==> config.mk <==
export PLATFORM = ihp-sg13g2
export DESIGN_NAME = credit_rr_scheduler
export DESIGN_NICKNAME = d
export VERILOG_FILES = /design/src/rtl/credit_rr_scheduler.sv
export SDC_FILE = /design/constraint.sdc
export NUM_CORES = 1
export LEC_CHECK = 0
export BUFFER_PORTS_ARGS = -buffer_cell sg13g2_buf_2
export CAP_MARGIN = 20
export CORE_MARGIN = 25
export CORE_UTILIZATION = 47
export DETAILED_ROUTE_END_ITERATION = 10
export PLACE_DENSITY = 0.87
export SLEW_MARGIN = 20
export SYNTH_ARGS = -nofsm -noshare
export SYNTH_HDL_FRONTEND = slang
export SYNTH_SLANG_ARGS = --single-unit
export TNS_END_PERCENT = 20
==> constraint.sdc <==
create_clock -name clk -period 2.1 [get_ports clk]
set_input_delay 0.21 -clock clk [delete_from_list [all_inputs] [get_ports clk]]
set_output_delay 0.21 -clock clk [all_outputs]
set_load 0.02 [all_outputs]
==> src/rtl/credit_rr_scheduler.sv <==
// credit_rr_scheduler: round-robin scheduler with a per-grant burst quantum
// that shares one credit-flow-controlled output among four requesters.
// Optional per-channel beat counters are built when the macro
// CREDIT_RR_SCHEDULER_STATS_EN is defined. Otherwise stat_count reads 0.
module credit_rr_scheduler #(
  parameter int DATA_W      = 64,
  parameter int CRED_W      = 8,
  parameter int QUANTUM     = 4,
  parameter int INIT_CREDIT = 0
) (
  input  logic                  clk,
  input  logic                  reset,
  input  logic [3:0]            req_valid,
  input  logic [4*DATA_W-1:0]   req_data,
  output logic [3:0]            req_grant,
  input  logic [3:0]            chan_en,
  input  logic                  dn_update,
  input  logic [CRED_W-1:0]     dn_credit,
  output logic                  out_valid,
  output logic [1:0]            out_channel,
  output logic [DATA_W-1:0]     out_data,
  output logic [CRED_W-1:0]     credit_count,
  output logic                  credit_ovf,
  output logic                  busy,
  input  logic [1:0]            stat_sel,
  input  logic                  stat_clr,
  output logic [31:0]           stat_count
);

  localparam logic [0:0]        IDLE      = 1'b0;
  localparam logic [0:0]        GRANT     = 1'b1;
  localparam logic [7:0]        QUANT_LIM = 8'(QUANTUM);
  localparam logic [CRED_W-1:0] CRED_INIT = CRED_W'(INIT_CREDIT);
  localparam logic [CRED_W:0]   CRED_MAX  = {1'b0, {CRED_W{1'b1}}};

  logic [0:0]        state_q, state_d;
  logic [1:0]        owner_q, owner_d;
  logic [1:0]        last_owner_q, last_owner_d;
  logic [7:0]        beat_cnt_q, beat_cnt_d;
  logic [CRED_W-1:0] credit_q, credit_d;
  logic              credit_ovf_q, credit_ovf_d;
  logic              out_valid_q;
  logic [1:0]        out_channel_q;
  logic [DATA_W-1:0] out_data_q;

  logic [3:0]        eligible;
  logic              anyElig;
  logic              ownerElig;
  logic              grant;
  logic [7:0]        beatNext;
  logic              exitBurst;
  logic [CRED_W:0]   creditSum;
  logic [CRED_W:0]   creditNet;

  // First eligible channel strictly after 'last', wrapping so 'last' itself comes last
  function automatic logic [1:0] rrPick(input logic [3:0] elig, input logic [1:0] last);
    logic [1:0] res;
    logic [1:0] cand;
    logic       found;
    res   = last;
    found = 1'b0;
    for (int k = 1; k <= 4; k++) begin
      cand = last + 2'(k);
      if (!found && elig[cand]) begin
        res   = cand;
        found = 1'b1;
      end
    end
    return res;
  endfunction

  assign eligible  = req_valid & chan_en;
  assign anyElig   = |eligible;
  assign ownerElig = eligible[owner_q];
  assign grant     = (state_q == GRANT) && ownerElig && (credit_q != '0);
  assign req_grant = grant ? (4'b0001 << owner_q) : 4'b0000;
  assign beatNext  = beat_cnt_q + 8'd1;
  assign exitBurst = !ownerElig || (grant && (beatNext == QUANT_LIM));

  // Arbitration: start a burst from IDLE, then count beats and hand off on exit
  always_comb begin
    state_d      = state_q;
    owner_d      = owner_q;
    last_owner_d = last_owner_q;
    beat_cnt_d   = beat_cnt_q;
    if (state_q == IDLE) begin
      if (anyElig) begin
        state_d    = GRANT;
        owner_d    = rrPick(eligible, last_owner_q);
        beat_cnt_d = 8'd0;
      end
    end else begin
      if (grant) begin
        beat_cnt_d = beatNext;
      end
      if (exitBurst) begin
        last_owner_d = owner_q;
        if (anyElig) begin
          owner_d    = rrPick(eligible, owner_q);
          beat_cnt_d = 8'd0;
        end else begin
          state_d = IDLE;
        end
      end
    end
  end

  // Credit bookkeeping: returns and consumption net out, saturating at the top
  always_comb begin
    creditSum    = {1'b0, credit_q} + (dn_update ? {1'b0, dn_credit} : '0);
    creditNet    = creditSum - (CRED_W+1)'(grant);
    credit_d     = creditNet[CRED_W-1:0];
    credit_ovf_d = credit_ovf_q;
    if (creditNet > CRED_MAX) begin
      credit_d     = CRED_MAX[CRED_W-1:0];
      credit_ovf_d = 1'b1;
    end
  end

  // Control and credit state registers
  always_ff @(posedge clk or negedge reset) begin
    if (!reset) begin
      state_q      <= IDLE;
      owner_q      <= 2'd0;
      last_owner_q <= 2'd3;
      beat_cnt_q   <= 8'd0;
      credit_q     <= CRED_INIT;
      credit_ovf_q <= 1'b0;
    end else begin
      state_q      <= state_d;
      owner_q      <= owner_d;
      last_owner_q <= last_owner_d;
      beat_cnt_q   <= beat_cnt_d;
      credit_q     <= credit_d;
      credit_ovf_q <= credit_ovf_d;
    end
  end

  // Output beat register loads on every grant cycle; valid drops otherwise
  always_ff @(posedge clk or negedge reset) begin
    if (!reset) begin
      out_valid_q   <= 1'b0;
      out_channel_q <= 2'd0;
      out_data_q    <= '0;
    end else if (grant) begin
      out_valid_q   <= 1'b1;
      out_channel_q <= owner_q;
      out_data_q    <= req_data[int'(owner_q)*DATA_W +: DATA_W];
    end else begin
      out_valid_q   <= 1'b0;
    end
  end

  assign out_valid    = out_valid_q;
  assign out_channel  = out_channel_q;
  assign out_data     = out_data_q;
  assign credit_count = credit_q;
  assign credit_ovf   = credit_ovf_q;
  assign busy         = (state_q == GRANT);

`ifdef CREDIT_RR_SCHEDULER_STATS_EN
  logic [31:0] stat_q [4];

  // Per-channel beat counters; a clear wins over a same-cycle increment
  always_ff @(posedge clk or negedge reset) begin
    if (!reset) begin
      for (int i = 0; i < 4; i++) stat_q[i] <= 32'd0;
    end else if (stat_clr) begin
      for (int i = 0; i < 4; i++) stat_q[i] <= 32'd0;
    end else if (grant) begin
      stat_q[owner_q] <= stat_q[owner_q] + 32'd1;
    end
  end

  assign stat_count = stat_q[stat_sel];
`else
  logic unused_stat;
  assign unused_stat = ^{stat_sel, stat_clr};
  assign stat_count  = 32'd0;
`endif

endmodule

**Word-level counts from Yosys, hierarchy flattened**

Index checks and enable logic that the tools add are counted.

- $add $sub $neg: 9
- $lt $le $gt $ge: 9
- Eq/ne operators: 5
- Shifts and indexed selects: 2
- Mux-type cells: 61
- Bitwise logic cells: 1
- Reduce and logical (&&, ||, !) cells: 22

Operators with widths:

| cell | number |
|---|---|
| $shiftx A256 B9 Y64 | 1 |
| $mux W8 | 7 |
| $mux W1 | 33 |
| $lt A2 B3 Y1 const B | 8 |
| $mux W2 | 12 |
| $bmux W1 S2 | 8 |
| $add A8 B8 Y9 | 1 |
| $gt A9 B8 Y1 const B | 1 |
| $logic_and A1 B1 Y1 | 9 |
| $sub A9 B1 Y9 | 1 |
| $add A2 B2 Y2 const B | 4 |
| $add A8 B1 Y8 const B | 1 |
| $eq A8 B3 Y1 const B | 1 |
| $reduce_bool A8 Y1 | 1 |
| $logic_not A1 Y1 | 7 |
| $reduce_and A5 Y1 | 1 |
| $add A2 B1 Y2 const B | 2 |
| $and A4 B4 Y4 | 1 |
| $mux W4 | 1 |
| $ne A2 B2 Y1 const B | 2 |
| $ne A4 B1 Y1 const B | 1 |
| $reduce_or A4 Y1 | 1 |
| $shl A1 B2 Y4 const A | 1 |
| $ne A2 B1 Y1 const B | 1 |
| 3 further kinds | 3 |

- Register bits: 89
- Input bits: 278
- Output and inout bits: 113
- Word-level logic and storage cells: 118

**Longest topological paths before layout**

Gate-level depths: netlist of run 1.

- Depth in word-level cells: 27
- Gate-level depth with buffers: 11
- Mapped depth without buffers: 9

**Worst setup path before layout of run 1**

No wires, ideal clock.

- Path kind: register to register
- Start point: register credit_q[3] (netlist: credit_count[3])
- End point: register credit_q[4] (netlist: credit_count[4])
- Setup time: 0.124 ns
- Arrival: 1.424 ns
- Required time: 1.976 ns
- Path slack: 0.552 ns
- Cell stages (with the launch flop): 9
- Path buffers: 0
- Period minus slack after synthesis: 1.548 ns
- Cell sequence: dfrbpq_1 mux2_1 a22oi_1 xnor2_1 and2_1 o21ai_1 a221oi_1 a21oi_2 nand4_1

- Cells in the longest elaborated chain, start to end: 5
- Elaborated cells between the ends (all ways): 6
- Classes of those cells: 2 x add/sub; 1 x order compare; 1 x mux; 2 x reduce/logical

Ends and longest elaborated chain:

| element | line | text |
|---|---|---|
| start, declared | 40 | `logic [CRED_W-1:0] credit_q, credit_d;` |
| start signal, assigned | 134 | `credit_q <= credit_d;` |
| parallel branches: the longest is 2 deep, another holds $add A8 B8 Y9 | - |  |
| $sub A9 B1 Y9 * | 111 | `creditNet = creditSum - (CRED_W+1)'(grant);` |
| $gt A9 B8 Y1 | 114 | `if (creditNet > CRED_MAX) begin` |
| $mux W8 * | 114 |  |
| net credit_d[4] | 40 |  |

Mark *: on every way through the listed nets, which the timed path passes.
A chain may end at the register's enable or synchronous reset.

**Worst setup path after layout of run 1**

- Start point: register owner_q[1]
- End point: output port req_grant[1]

- Cells in the longest elaborated chain, start to end: 5
- Elaborated cells between the ends (all ways): 6
- Classes of those cells: 1 x shift; 3 x mux; 2 x reduce/logical

Ends and longest elaborated chain:

| element | line | text |
|---|---|---|
| start, declared | 37 | `logic [1:0] owner_q, owner_d;` |
| start signal, assigned | 131 | `owner_q <= owner_d;` |
| $bmux W1 S2 | 74 | `assign ownerElig = eligible[owner_q];` |
| $mux W1 (implied by the code) | 74 |  |
| $logic_and A1 B1 Y1 (2 in a row) | 75 | `assign grant = (state_q == GRANT) && ownerElig && (credit_q != '0);` |
| $mux W4 * | 76 | `assign req_grant = grant ? (4'b0001 << owner_q) : 4'b0000;` |
| end, declared | 15 | `output logic [3:0] req_grant,` |

Every way passes the cells marked *; elsewhere a longest branch is shown, timed or not. The select of a mux whose other input is x is not followed.

==> impl.org, run 1 <==
** Run status
- Run status :: finished with violations
- The checks that failed: max-fanout violations.

** Yosys
- For this run, the number of Yosys warnings is 1.
- Most common cell in the synthesized netlist :: sg13g2_dfrbpq_1
- The average instance in the mapped netlist occupies approximately 20 um2.
- Portion of synthesized cell area occupied by the leading cell type :: 39.36%
- Among all flip-flop cells after synthesis, the most frequent one is sg13g2_dfrbpq_1.
- Share of the yosys chip area belonging to registers :: 39.36%
- Most area-hungry cell type in the Yosys netlist :: sg13g2_dfrbpq_1
- Post-synthesis instance area :: 0.01108 mm2
- Post-synthesis register bit count :: 89
- The synthesized netlist contains 36 unique library cells.
- After technology mapping, the gate count stands at 543.
- Most numerous cell types in the synthesized netlist :: sg13g2_dfrbpq_1 (89), sg13g2_mux2_1 (74), sg13g2_mux4_1 (65)
- Cells taking the most area after synthesis :: sg13g2_dfrbpq_1 (39%), sg13g2_mux4_1 (22%), sg13g2_mux2_1 (12%)

** Detailed routing
- Count of nets left with antenna violations after detail routing :: 0
- Vias per Instance :: 6.353
- Routed Metal4 length :: about 1.1 mm
- The first detailed-routing pass took 5 iterations.
- After detailed routing, the number of remaining DRC violations is 0.
- Total vias in the final route :: ~6000
- For this block, the initial DRC count from the detailed router was 413.
- The routed design has ~37 mm of wire.
- Length of routed Metal3 wiring :: 16.92 mm
- After detailed routing, the average wire length per cell comes to 39.79 um.
- Wl on Metal2 :: 19.21 mm

** Setup path
- Data on the critical path arrives at its endpoint at 1710 ps.
- Data on the critical path is required at its endpoint by 1890 ps.
- The worst setup path is of the flop to primary output kind.
- In this run the register-to-register setup slack is 310 ps.
- Sort of element at the end of the critical path :: primary output
- CP Max Fanout :: 7
- STA classifies the critical path startpoint as a flop.

** Layout
- Fillers :: 1039
- Fraction of final layout cells with drive strength greater than 1 :: about 41%
- The repair_antennas step left the layout with diodes totalling 0.
- For this run, the share of the core covered by cells in the final layout is 65.33%.
- The finished layout holds 936 standard cells, fillers aside.
- Relative to the synthesized area, the layout overhead comes to 36.10%.
- Net total in the final layout :: 1209
- Sequential cell area :: 0.004360 mm2
- Summing all multi-input logic gate instances after layout gives slightly below 0.006 mm2.

** Clock network
- Clock transition at the registers of the reported paths :: 30 ps
- Number of clock sinks :: 89
- Clock tree synthesis selected as its root buffer the cell sg13g2_buf_8.
- Clock Latency Late Sink :: around 300 ps
- In this run, CTS created clock tree buffers numbering 17.
- Buffer depth of the longest clock path :: 2
- CTS HTree Levels :: 4
- Hold repair after CTS inserted 0 buffers.
- Post-CTS repair changed the size of 0 cells.
- # Post-CTS Setup Buffers :: 0
- TritonCTS clock tree :: built

** Timing
- In the final timing run, aggregate negative setup slack is 0 ps.
- Max-slew violation total from the final report :: 0
- At the pin with the least slew margin, the transition time is 406.8 ps.
- Derived from the worst setup path, the maximum achievable clock frequency is 521.0 MHz.
- Total setup violations reported at the end of the flow :: 0
- Pins over their fanout limit :: 1
- Minimum period implied by the final worst setup slack :: 1919 ps
- In this run the tightest slew margin relative to its limit is 83.78%.
- Clock Skews :: 10.96 ps
- Across all setup checks in the final design, the least slack found is 180.6 ps.
- The total count of hold-check failures in the final report is 0.
- Setup repair after global routing left no endpoint under its margin.
- Post-route clock period utilization :: 91.40%

** Die
- During tapcell insertion the tool placed 0 well taps.
- Die Height :: between 200 and 250 um
- In this run the horizontal extent of the chip is 203.5 um.
- The floorplan step defined a die boundary enclosing 0.04142 mm2.
- During I/O placement, the number of pins put on the boundary was 391.
- Area of the core :: 0.02308 mm2
- Once the floorplan was initialized, standard cells occupied 48.00% of the core.
- The floorplan has 40 rows.

** Global routing
- The number of antenna violations at the first check in global routing is 0.
- The first global-routing pass estimated 51.90 mm of wire.
- Global routing used 11.49% of the available tracks.
- The number of global-route vias before repair is about 6000.
- Maximum number of pins on one net before global-route repair :: 17
- For this run the aggregate overflow at the end of global routing stands at 0.

** Min path
- The path class of the tightest hold or removal check is primary input to async pin.

** Placement
- Timing analysis after detailed placement gives a worst setup slack of 264.1 ps.
- Count of port buffers added during placement :: 355
- Final GP Congestion :: 0.6864
- Number of placed instances, taps included :: 912
- Half-perimeter wire length after detailed placement :: 30.98 mm

** Power and ir drop
- VDD sags by at most 9.011 mV.
- Leakage power figure :: 639.4 nW
- The completed layout was analyzed and its total power is 10.04 mW.
- Power density cells :: 666.2 mW/mm2

** Job
- Max-cap violations in this run came to 0.
state kept, by name (all words and copies together) (netlist names):
| register | count |
|---|---|
| credit_count | 8 |
| last_owner_q | 2 |
| out_valid | 1 |
| credit_ovf | 1 |
| out_channel | 2 |
| out_data | 64 |
| owner_q | 2 |
| beat_cnt_q | 8 |
| busy | 1 |
worst paths after layout:
check / from / end / depth (start not counted)
max: owner_q[1] / req_grant[1] / 7
min: reset / out_data[40] / 1
max reg2reg: owner_q[1] / beat_cnt_q[7] / 8
min reg2reg: credit_ovf / credit_ovf / 1
max in group asynchronous: reset / out_data[60] / 4
min in group clk: req_data[182] / out_data[54] / 3
where the power goes:
part	internal, mW	total [mW]	switching (mW)
Sequential	3.35	3.69	0.336
Clock	1.15	1.68	0.527
Combinational	2.47	4.68	2.21
Total	6.97	10.0	3.07
worst max-delay path, stage by stage, from the launching register on:
cell	delay, ps
sg13g2_dfrbpq_1	300
sg13g2_inv_1	180
sg13g2_mux4_1	180
sg13g2_nand2_2	120
sg13g2_inv_1	180
sg13g2_buf_1	220
sg13g2_and2_1	130
sg13g2_buf_2	110
logic make-up after synthesis:
kind of cell           synth area share [%]
other                               0.06551
XOR/XNOR                              2.096
AND/OR/NAND/NOR                       9.630
multiplexers                          34.48
flip-flops                            39.36
AO/OA/AOI/OAI                         7.333
buffers and inverters                 7.043
metal layers:
layer   track usage (%)  share of wire [%]  up-vias
Metal3            18.23                 45      185
Metal1                -                  -     2872
Metal4                0                3.0        0
Metal5                0                  0        -
Metal2            28.86                 52     2889
cell usage in the layout, fill, tap and decap left out:
| cell type | n |
|---|---|
| sg13g2_inv_2 | 1 |
| sg13g2_buf_8 | 1 |
| sg13g2_buf_16 | 16 |
| sg13g2_mux4_1 | 65 |
| sg13g2_a21o_2 | 1 |
| sg13g2_inv_1 | 22 |
| sg13g2_a221oi_1 | 3 |
| sg13g2_nand2_1 | 45 |
| sg13g2_nand2b_2 | 1 |
| sg13g2_or2_1 | 4 |
| sg13g2_and4_1 | 1 |
| sg13g2_nor4_1 | 6 |
| sg13g2_buf_1 | 56 |
| sg13g2_a22oi_1 | 13 |
| sg13g2_nor3_1 | 8 |
| sg13g2_nor4_2 | 2 |
| sg13g2_nand4_1 | 3 |
| sg13g2_xor2_1 | 3 |
| sg13g2_o21ai_1 | 40 |
| sg13g2_mux2_1 | 74 |
| sg13g2_tielo | 32 |
| sg13g2_xnor2_1 | 13 |
| sg13g2_and2_1 | 9 |
| sg13g2_nor2b_1 | 5 |
| sg13g2_buf_4 | 1 |
| sg13g2_a21oi_2 | 4 |
| sg13g2_nor2_1 | 20 |
| sg13g2_dfrbpq_1 | 89 |
| sg13g2_nand2b_1 | 7 |
| sg13g2_nand2_2 | 1 |
| sg13g2_a21o_1 | 3 |
| sg13g2_nand3b_1 | 2 |
| sg13g2_nand3_1 | 7 |
| sg13g2_buf_2 | 359 |
| sg13g2_and3_1 | 2 |
| sg13g2_a21oi_1 | 17 |
area by class of cell:
type                       instances  area share, %
multi-input combinational        359          39.34
sequential                        89          28.92
timing repair buffer             416          24.39
clock buffer                      17          4.970
tie                               32          1.540
inverter                          16         0.5896
clock inverter                     7         0.2527
stage by stage:
stage	cell area (um2)	hold WS [ps]
finish	15080	152.9
global route	15080	156.2
CTS	15080	149.8
detailed placement	14290	294.9
global placement	14290	286.5
floorplan	11300	272.2
Power figures use the tool's default switching activity.
==> run 2: changes to the inputs <==
--- a/config.mk
+++ b/config.mk
@@ -5,12 +5,13 @@
 export SDC_FILE = /design/constraint.sdc
 export NUM_CORES = 1
 export LEC_CHECK = 0
+export ABC_AREA = 1
 export BUFFER_PORTS_ARGS = -buffer_cell sg13g2_buf_2
 export CAP_MARGIN = 20
 export CORE_MARGIN = 25
-export CORE_UTILIZATION = 47
+export CORE_UTILIZATION = 45
 export DETAILED_ROUTE_END_ITERATION = 10
-export PLACE_DENSITY = 0.87
+export PLACE_DENSITY = 0.86
 export SLEW_MARGIN = 20
 export SYNTH_ARGS = -nofsm -noshare
 export SYNTH_HDL_FRONTEND = slang
==> impl.org, run 2 <==
** Run status
- Run status :: finished with violations
- Failing checks :: max-fanout violations

** Clock network
- Number of clock sinks :: between 80 and 90
- TritonCTS clock tree :: built
- CTS HTree Levels :: 4
- Post-CTS repair changed the size of 0 cells.
- Num CTS Buffers :: 17
- Post-CTS timing repair inserted 0 buffers for setup.
- The later pin in the worst-skew pair is clocked with a latency of 290 ps.
- Clock transition at the registers of the reported paths :: 30 ps
- Buffer depth of the longest clock path :: 2
- Count of hold-fix buffers inserted at cts :: 0
- In this run the clock root is driven by a sg13g2_buf_8.

** Timing
- Setup repair after global routing left no endpoint under its margin.
- Slew headroom :: 80.10%
- Clock Skews :: around 7 ps
- Final total negative setup slack :: 0 ps
- F_max :: 527.8 MHz
- Final critical-path setup slack :: around 200 ps
- At the pin with the least slew margin, the transition time is 499.0 ps.
- After layout, the minimum clock period comes to 1895 ps.
- Total setup violations reported at the end of the flow :: 0
- Pins over their fanout limit :: 1
- Final hold analysis gives a worst-case slack of roughly 180 ps.
- The final number of max-transition violations is 0.
- After layout, the worst path uses 90.23% of the clock period.
- Final hold violation count :: 0

** Layout
- The finished layout holds 1093 standard cells, fillers aside.
- The register with the most flip-flops in the layout has 64 of them.
- In the layout the commonest cells are sg13g2_buf_2 (359), sg13g2_a22oi_1 (129), sg13g2_dfrbpq_1 (89), sg13g2_buf_1 (80), sg13g2_a21oi_1 (77).
- Relative to the synthesized area, the layout overhead comes to 42.44%.
- With fillers left out, the area of the finished cells amounts to 0.01418 mm2.
- The final layout contains roughly 1400 nets.
- Share of the core filled with cells in the final layout :: 66.76%
- The number of antenna diodes in the final layout is 0.
- Fraction of final layout cells with drive strength greater than 1 :: 36.41%
- The library cell used most frequently in the layout, excluding fill and tap cells, is sg13g2_buf_2.

** Detailed routing
- Routed Metal4 length :: 1.302 mm
- The count of nets left with antenna violations once routing finished came out at 0.
- Total vias in the final route :: approximately 6500
- Total wire length :: around 35 mm
- Routed wirelength normalized by instance count :: about 32 um
- The first routing iteration left 410 violations.
- Vias per Instance :: roughly 6
- Wire segments on Metal3 add up to 16.11 mm in the final route.
- Number of remaining DRC errors :: 0
- 1st-pass router iterations :: 5
- For this block, wires on Metal2 add up to between 15 and 20 mm.

** Yosys
- Share of the yosys chip area belonging to registers :: 43.82%
- Cells taking the most area after synthesis :: sg13g2_dfrbpq_1 (44%), sg13g2_a22oi_1 (14%), sg13g2_a21o_1 (8.7%)
- Post-synthesis register bit count :: 89
- The cell count after synthesis came out at 678.
- Portion of synthesized cell area occupied by the leading cell type :: 43.82%
- The most used flip-flop cell after synthesis is sg13g2_dfrbpq_1.
- Averaged over all synthesized cells, the footprint is 14.68 um2.
- Ranked by instance count, the synthesized netlist is headed by sg13g2_a22oi_1 (129), sg13g2_dfrbpq_1 (89), sg13g2_a21oi_1 (77).
- Most area-hungry cell type in the Yosys netlist :: sg13g2_dfrbpq_1
- The netlist uses 29 different library cells.
- For this run, the number of Yosys warnings is 1.
- Most common cell in the synthesized netlist :: sg13g2_a22oi_1
- In this run the cell area of the synthesized design comes to 0.009954 mm2.

** Die
- # Taps :: 0
- The die covers a little under 0.04 mm2.
- Top-level I/O count :: 391
- In this run the vertical extent of the chip is 198.7 um.
- The floorplan has 38 rows.
- Die boundary width :: 198.7 um
- Area of the core :: 0.02124 mm2
- Starting density of the core :: 46.87%

** Min path
- Hold crit path type :: primary input to async pin

** Setup path
- The largest single stage delay on the critical path is about 400 ps.
- Data arrival time of the critical path :: 1680 ps
- STA classifies the critical path endpoint as a primary output.
- The critical path is of the flop to primary output type.
- CP Max Fanout :: 7
- Startpoint types :: flop
- Traced cell by cell, the critical path runs through buf_1 > nor2_1 > buf_2 > buf_1 > nor2b_1 > buf_2.
- For the worst setup path, the data required time is around 1900 ps.
- For this design, the slowest cell found on the critical path is sg13g2_nor2_1.

** Job
- Count of maximum capacitance violations :: 0

** Power and ir drop
- Power comes to 9.428 mW.
- In this run the power density over the cells is 665.0 mW/mm2.
- In this run the static leakage power is 545.6 nW.
- Peak supply drop :: between 10 and 15 mV

** Placement
- Dpl cell area :: 0.01339 mm2
- Setup slack at placement :: 286.0 ps
- Half-perimeter wire length after detailed placement :: 30.21 mm
- Number of placed instances, taps included :: 1069
- Count of port buffers added during placement :: 355
- The congestion estimate from routability-driven global placement came to 0.6643.

** Global routing
- Initial antenna violation count :: 0
- In the global route stage, Metal4 resource usage came out at 0.1014%.
- GRT Metal3 Usage :: 17.88%
- The first global-routing pass estimated 48.05 mm of wire.
- In this run the most used layer during global routing was Metal2.
- Entering global routing, the biggest net connects 17 pins.
- Via count of the first global-routing pass :: 6385
- Global routing consumed, on the Metal2 layer, a little over a quarter of the routing resources.
- The total overflow left after global routing is 0.
- Across every metal layer, demand over resource in global routing totals between 10% and 20%.
-- run 2: cell types whose count changed in the layout (fill, tap and decap cells not counted), sizes merged, moves of 13 or more --
cell,before,now
a21oi,21,79
o21ai,40,26
buf,433,457
a21o,4,68
a22oi,13,129
mux2,74,0
inv,23,46
mux4,65,0
nand3,7,20
nand2,46,84
-- run 2: logic make-up (layout without fill, tap and decap cells) --
| group | Yosys count | count (layout) | synth area share, % |
|---|---|---|---|
| compound gates | 303 | 303 | 32.58 |
| simple gates | 151 | 151 | 12.51 |
| buf+inv | 119 | 503 | 8.827 |
| flops | 89 | 89 | 43.82 |
| xor+xnor | 15 | 15 | 2.188 |
| other cells | 1 | 32 | 0.07295 |
-- run 2: layout make-up --
cell class                      count  area, um2
Tie cell                           32      232.2
Clock buffer                       17      749.3
Fill cell                        1056       7058
Inverter                           39      228.6
Sequential cell                    89       4360
Clock inverter                      7      38.10
Timing Repair Buffer              440       3861
Multi-Input combinational cell    469       4708
-- run 2: path summary, 6_finish.rpt --
kind / start / slack, ps / endpoint / cells past startpoint
hold / removal: reset / 180 / out_data[9] / 1
max in group asynchronous: reset / 1430 / beat_cnt_q[5] / 3
hold reg to reg: out_channel[1] / 290 / out_channel[1] / 2
setup reg to reg: credit_count[6] / 280 / credit_count[0] / 20
min in group clk: req_data[216] / 220 / out_data[24] / 4
setup / recovery: owner_q[0] / 210 / req_grant[0] / 6
-- run 2: critical path, delay by kind of cell (launching register included) --
family | cells | cell delay [ps]
buf+inv | 4 | 620
simple gates | 2 | 510
flops | 1 | 260
-- run 2: power breakdown --
group	internal [mW]	switching (mW)
clock	1.15	0.524
combinational	1.63	2.53
sequential	3.34	0.266
total	6.11	3.32
-- run 2: metal layers --
layer	share of wire [%]	vias up
Metal1	-	3284
Metal2	50	3027
Metal3	46	205
Metal4	3.7	0
Metal5	0	-
==> run 3: changes to the inputs <==
--- a/config.mk
+++ b/config.mk
@@ -11,7 +11,7 @@
 export CORE_MARGIN = 25
 export CORE_UTILIZATION = 45
 export DETAILED_ROUTE_END_ITERATION = 10
-export PLACE_DENSITY = 0.86
+export PLACE_DENSITY = 0.82
 export SLEW_MARGIN = 20
 export SYNTH_ARGS = -nofsm -noshare
 export SYNTH_HDL_FRONTEND = slang
==> impl.org, run 3 (synthesized netlist as in run 2, its figures left out) <==
** Timing
- Summed over all failing endpoints, the final setup total negative slack is 0 ps.
- The worst pin sits at a relative slew slack of 87.41%.
- Across the routed clock network, the largest skew measured is 4.645 ps.
- Unrepaired setup endpoints after global routing :: no
- For the pin with the worst max-slew slack, the measured transition is 315.8 ps.
- Post-route worst hold slack :: 167.8 ps
- For the finished layout, the period the worst path requires is between 1500 and 2000 ps.
- Max-slew violation total from the final report :: 0
- Pins over their fanout limit :: 1
- Final critical-path setup slack :: about 260 ps
- Of the available clock period, the critical path in the final layout requires 87.67%.
- Setup violations remaining at the end of the flow were counted as 0.
- F_max :: 543.2 MHz
- Final hold violation count :: 0

** Setup path
- For the worst setup path, the data arrival time is 2010 ps.
- The worst setup path is of the flop to flop kind.
- List of cells traversed by the critical path :: inv_8 > nand2_1 > nand3_1 > nand2_2 > nand3_1 > nand2b_1 > nand2_2 > nand2_2 > nand2_2 > nand2_2 > nand2_2 > nand2_2 > nand2_2 > nand2_2 > nand2_2 > nand3_1 > nand2_1 > nand2_2 > buf_1 > nand2_1
- The worst setup path is captured at a flop.
- In this run the worst path has a maximum fanout of 8.
- Critical-path top delay cell :: sg13g2_dfrbpq_1
- Counting stages on the worst path, the most repeated cell is sg13g2_nand2_2.
- On the worst path, the slowest cell contributes a delay of 280 ps.
- STA classifies the critical path startpoint as a flop.
- Required time at the worst-slack endpoint :: around 2300 ps
- Across all register-to-register paths, the minimum setup slack is 260 ps.

** Layout
- Diodes inserted :: 0
- Post-route non-filler standard cell count :: approximately 1100
- Commonest non-fill, non-tap cell in the layout :: sg13g2_buf_2
- For this run, the share of the core covered by cells in the final layout is 66.79%.
- In the layout the commonest cells are sg13g2_buf_2 (359), sg13g2_a22oi_1 (129), sg13g2_dfrbpq_1 (89), sg13g2_buf_1 (82), sg13g2_a21oi_1 (77).
- Sequential cell area :: 0.004360 mm2
- In the final layout, the share of cells above drive strength 1 is around 36%.
- Fill cells in the final layout number roughly 1100.
- Compared with the post-synthesis result, the final layout area differs by 42.49%.
- The finished cells cover 0.01418 mm2.
- Net total in the final layout :: 1368
- Flip-flop count of the largest register after layout :: 64
- The multi-input combinational cells in the finished layout cover a total of 0.004708 mm2.

** Die
- Placement Rows :: 38
- In this run the standard cell core region covers 0.02124 mm2.
- The floorplan step defined a die boundary enclosing 0.03949 mm2.
- Starting density of the core :: 46.87%
- # Taps :: 0
- Die Height :: 198.7 um
- Measured along the x axis, the die boundary spans just under 200 um.
- Top-level I/O count :: between 300 and 400

** Placement
- Summing all placed instances gives a cell area of 0.01340 mm2.
- Prior to clock tree synthesis, the placed netlist has a worst setup slack of 250.8 ps.
- After legalization and detailed placement, the total HPWL measured roughly 30 mm.
- Number of placed instances, taps included :: 1071
- Count of port buffers added during placement :: between 300 and 400
- At the end of routability-driven placement, the weighted congestion stood at 0.6687.

** Clock network
- CTS HTree Levels :: 4
- TritonCTS clock tree :: built
- # Post-CTS Setup Buffers :: 0
- Clock tree root buffer cell :: sg13g2_buf_8
- Number of clock sinks :: 89
- Post-CTS resize count :: 0
- Count of hold-fix buffers inserted at cts :: 0
- Clock latency on the worst-skew pair, taken at its later pin, is 290 ps.
- In this run the deepest clock path goes through 2 buffers.
- Buffers inserted during clock tree synthesis total 17.
- After clock tree synthesis, the clock-pin slew on the worst setup and hold paths is 30 ps.

** Global routing
- For this run, the total global-route usage over all layers was measured as 11.14%.
- Entering global routing, the biggest net connects 17 pins.
- The number of antenna violations at the first check in global routing was 0.
- The first global-routing pass estimated 48.45 mm of wire.
- Global routing finished with a remaining overflow of 0.
- Via count of the first global-routing pass :: around 6500

** Min path
- The tightest min-delay check is of the primary input to async pin type.

** Detailed routing
- Routed wirelength normalized by instance count :: 31.71 um
- Using the TritonRoute via totals, the vias-per-cell ratio works out to ~6.0.
- The detailed router placed between 6000 and 7000 vias in this run.
- Once detail routing completed, the nets flagged for antenna violations numbered 0.
- 1st-pass router iterations :: 4
- After the first detailed-routing iteration, the DRC count stood at 405.
- Number of remaining DRC errors :: 0
- Wires add up to 34.72 mm.

** Power and ir drop
- Overall power consumption after layout is estimated at 9.383 mW.
- Peak supply drop :: between 10 and 15 mV
- Summed over all cells, the static leakage comes to 537.5 nW.
- Power density cells :: 661.6 mW/mm2

** Run status
- Failing checks :: max-fanout violations
- Run status :: finished with violations

** Job
- The tool flagged a number of max-cap violations equal to 0.
run 3: cell types whose count changed in the layout (fill, tap and decap cells not counted), sizes merged:
cell	delta
buf	+2
run 3: report_power, final:
group | total (mW) | internal (mW) | switching [mW]
registers | 3.61 | 3.34 | 0.272
clock network | 1.68 | 1.15 | 0.528
logic | 4.10 | 1.61 | 2.49
run 3: critical path: cells and delay by family (launching register included):
kind                   cells  cell delay (ps)
flip-flops                 1              280
AND/OR/NAND/NOR           18             1220
buffers and inverters      2              220
run 3: area by class of cell:
type	count	area share, %
Multi-Input combinational cell	469	33.20
Sequential cell	89	30.74
Timing Repair Buffer	442	27.26
Clock buffer	17	5.283
Tie cell	32	1.637
Inverter	39	1.612
Clock inverter	7	0.2686
run 3: metal layers:
layer / global-route usage [%] / routed length (um)
Metal5: 0 / 12
Metal2: 26.95 / 17130
Metal3: 18.46 / 16210
Metal4: 0.04506 / 1357
run 3: final timing paths:
| kind | endpoint | depth (start not counted) | start |
|---|---|---|---|
| max in group asynchronous | out_channel[0] | 4 | reset |
| worst max-delay path | credit_count[2] | 20 | owner_q[0] |
| worst min-delay path | out_data[9] | 1 | reset |
| worst min register to register | out_channel[0] | 2 | out_channel[0] |
| min in group clk | out_data[7] | 4 | req_data[135] |
| worst max register to register | credit_count[2] | 20 | owner_q[0] |
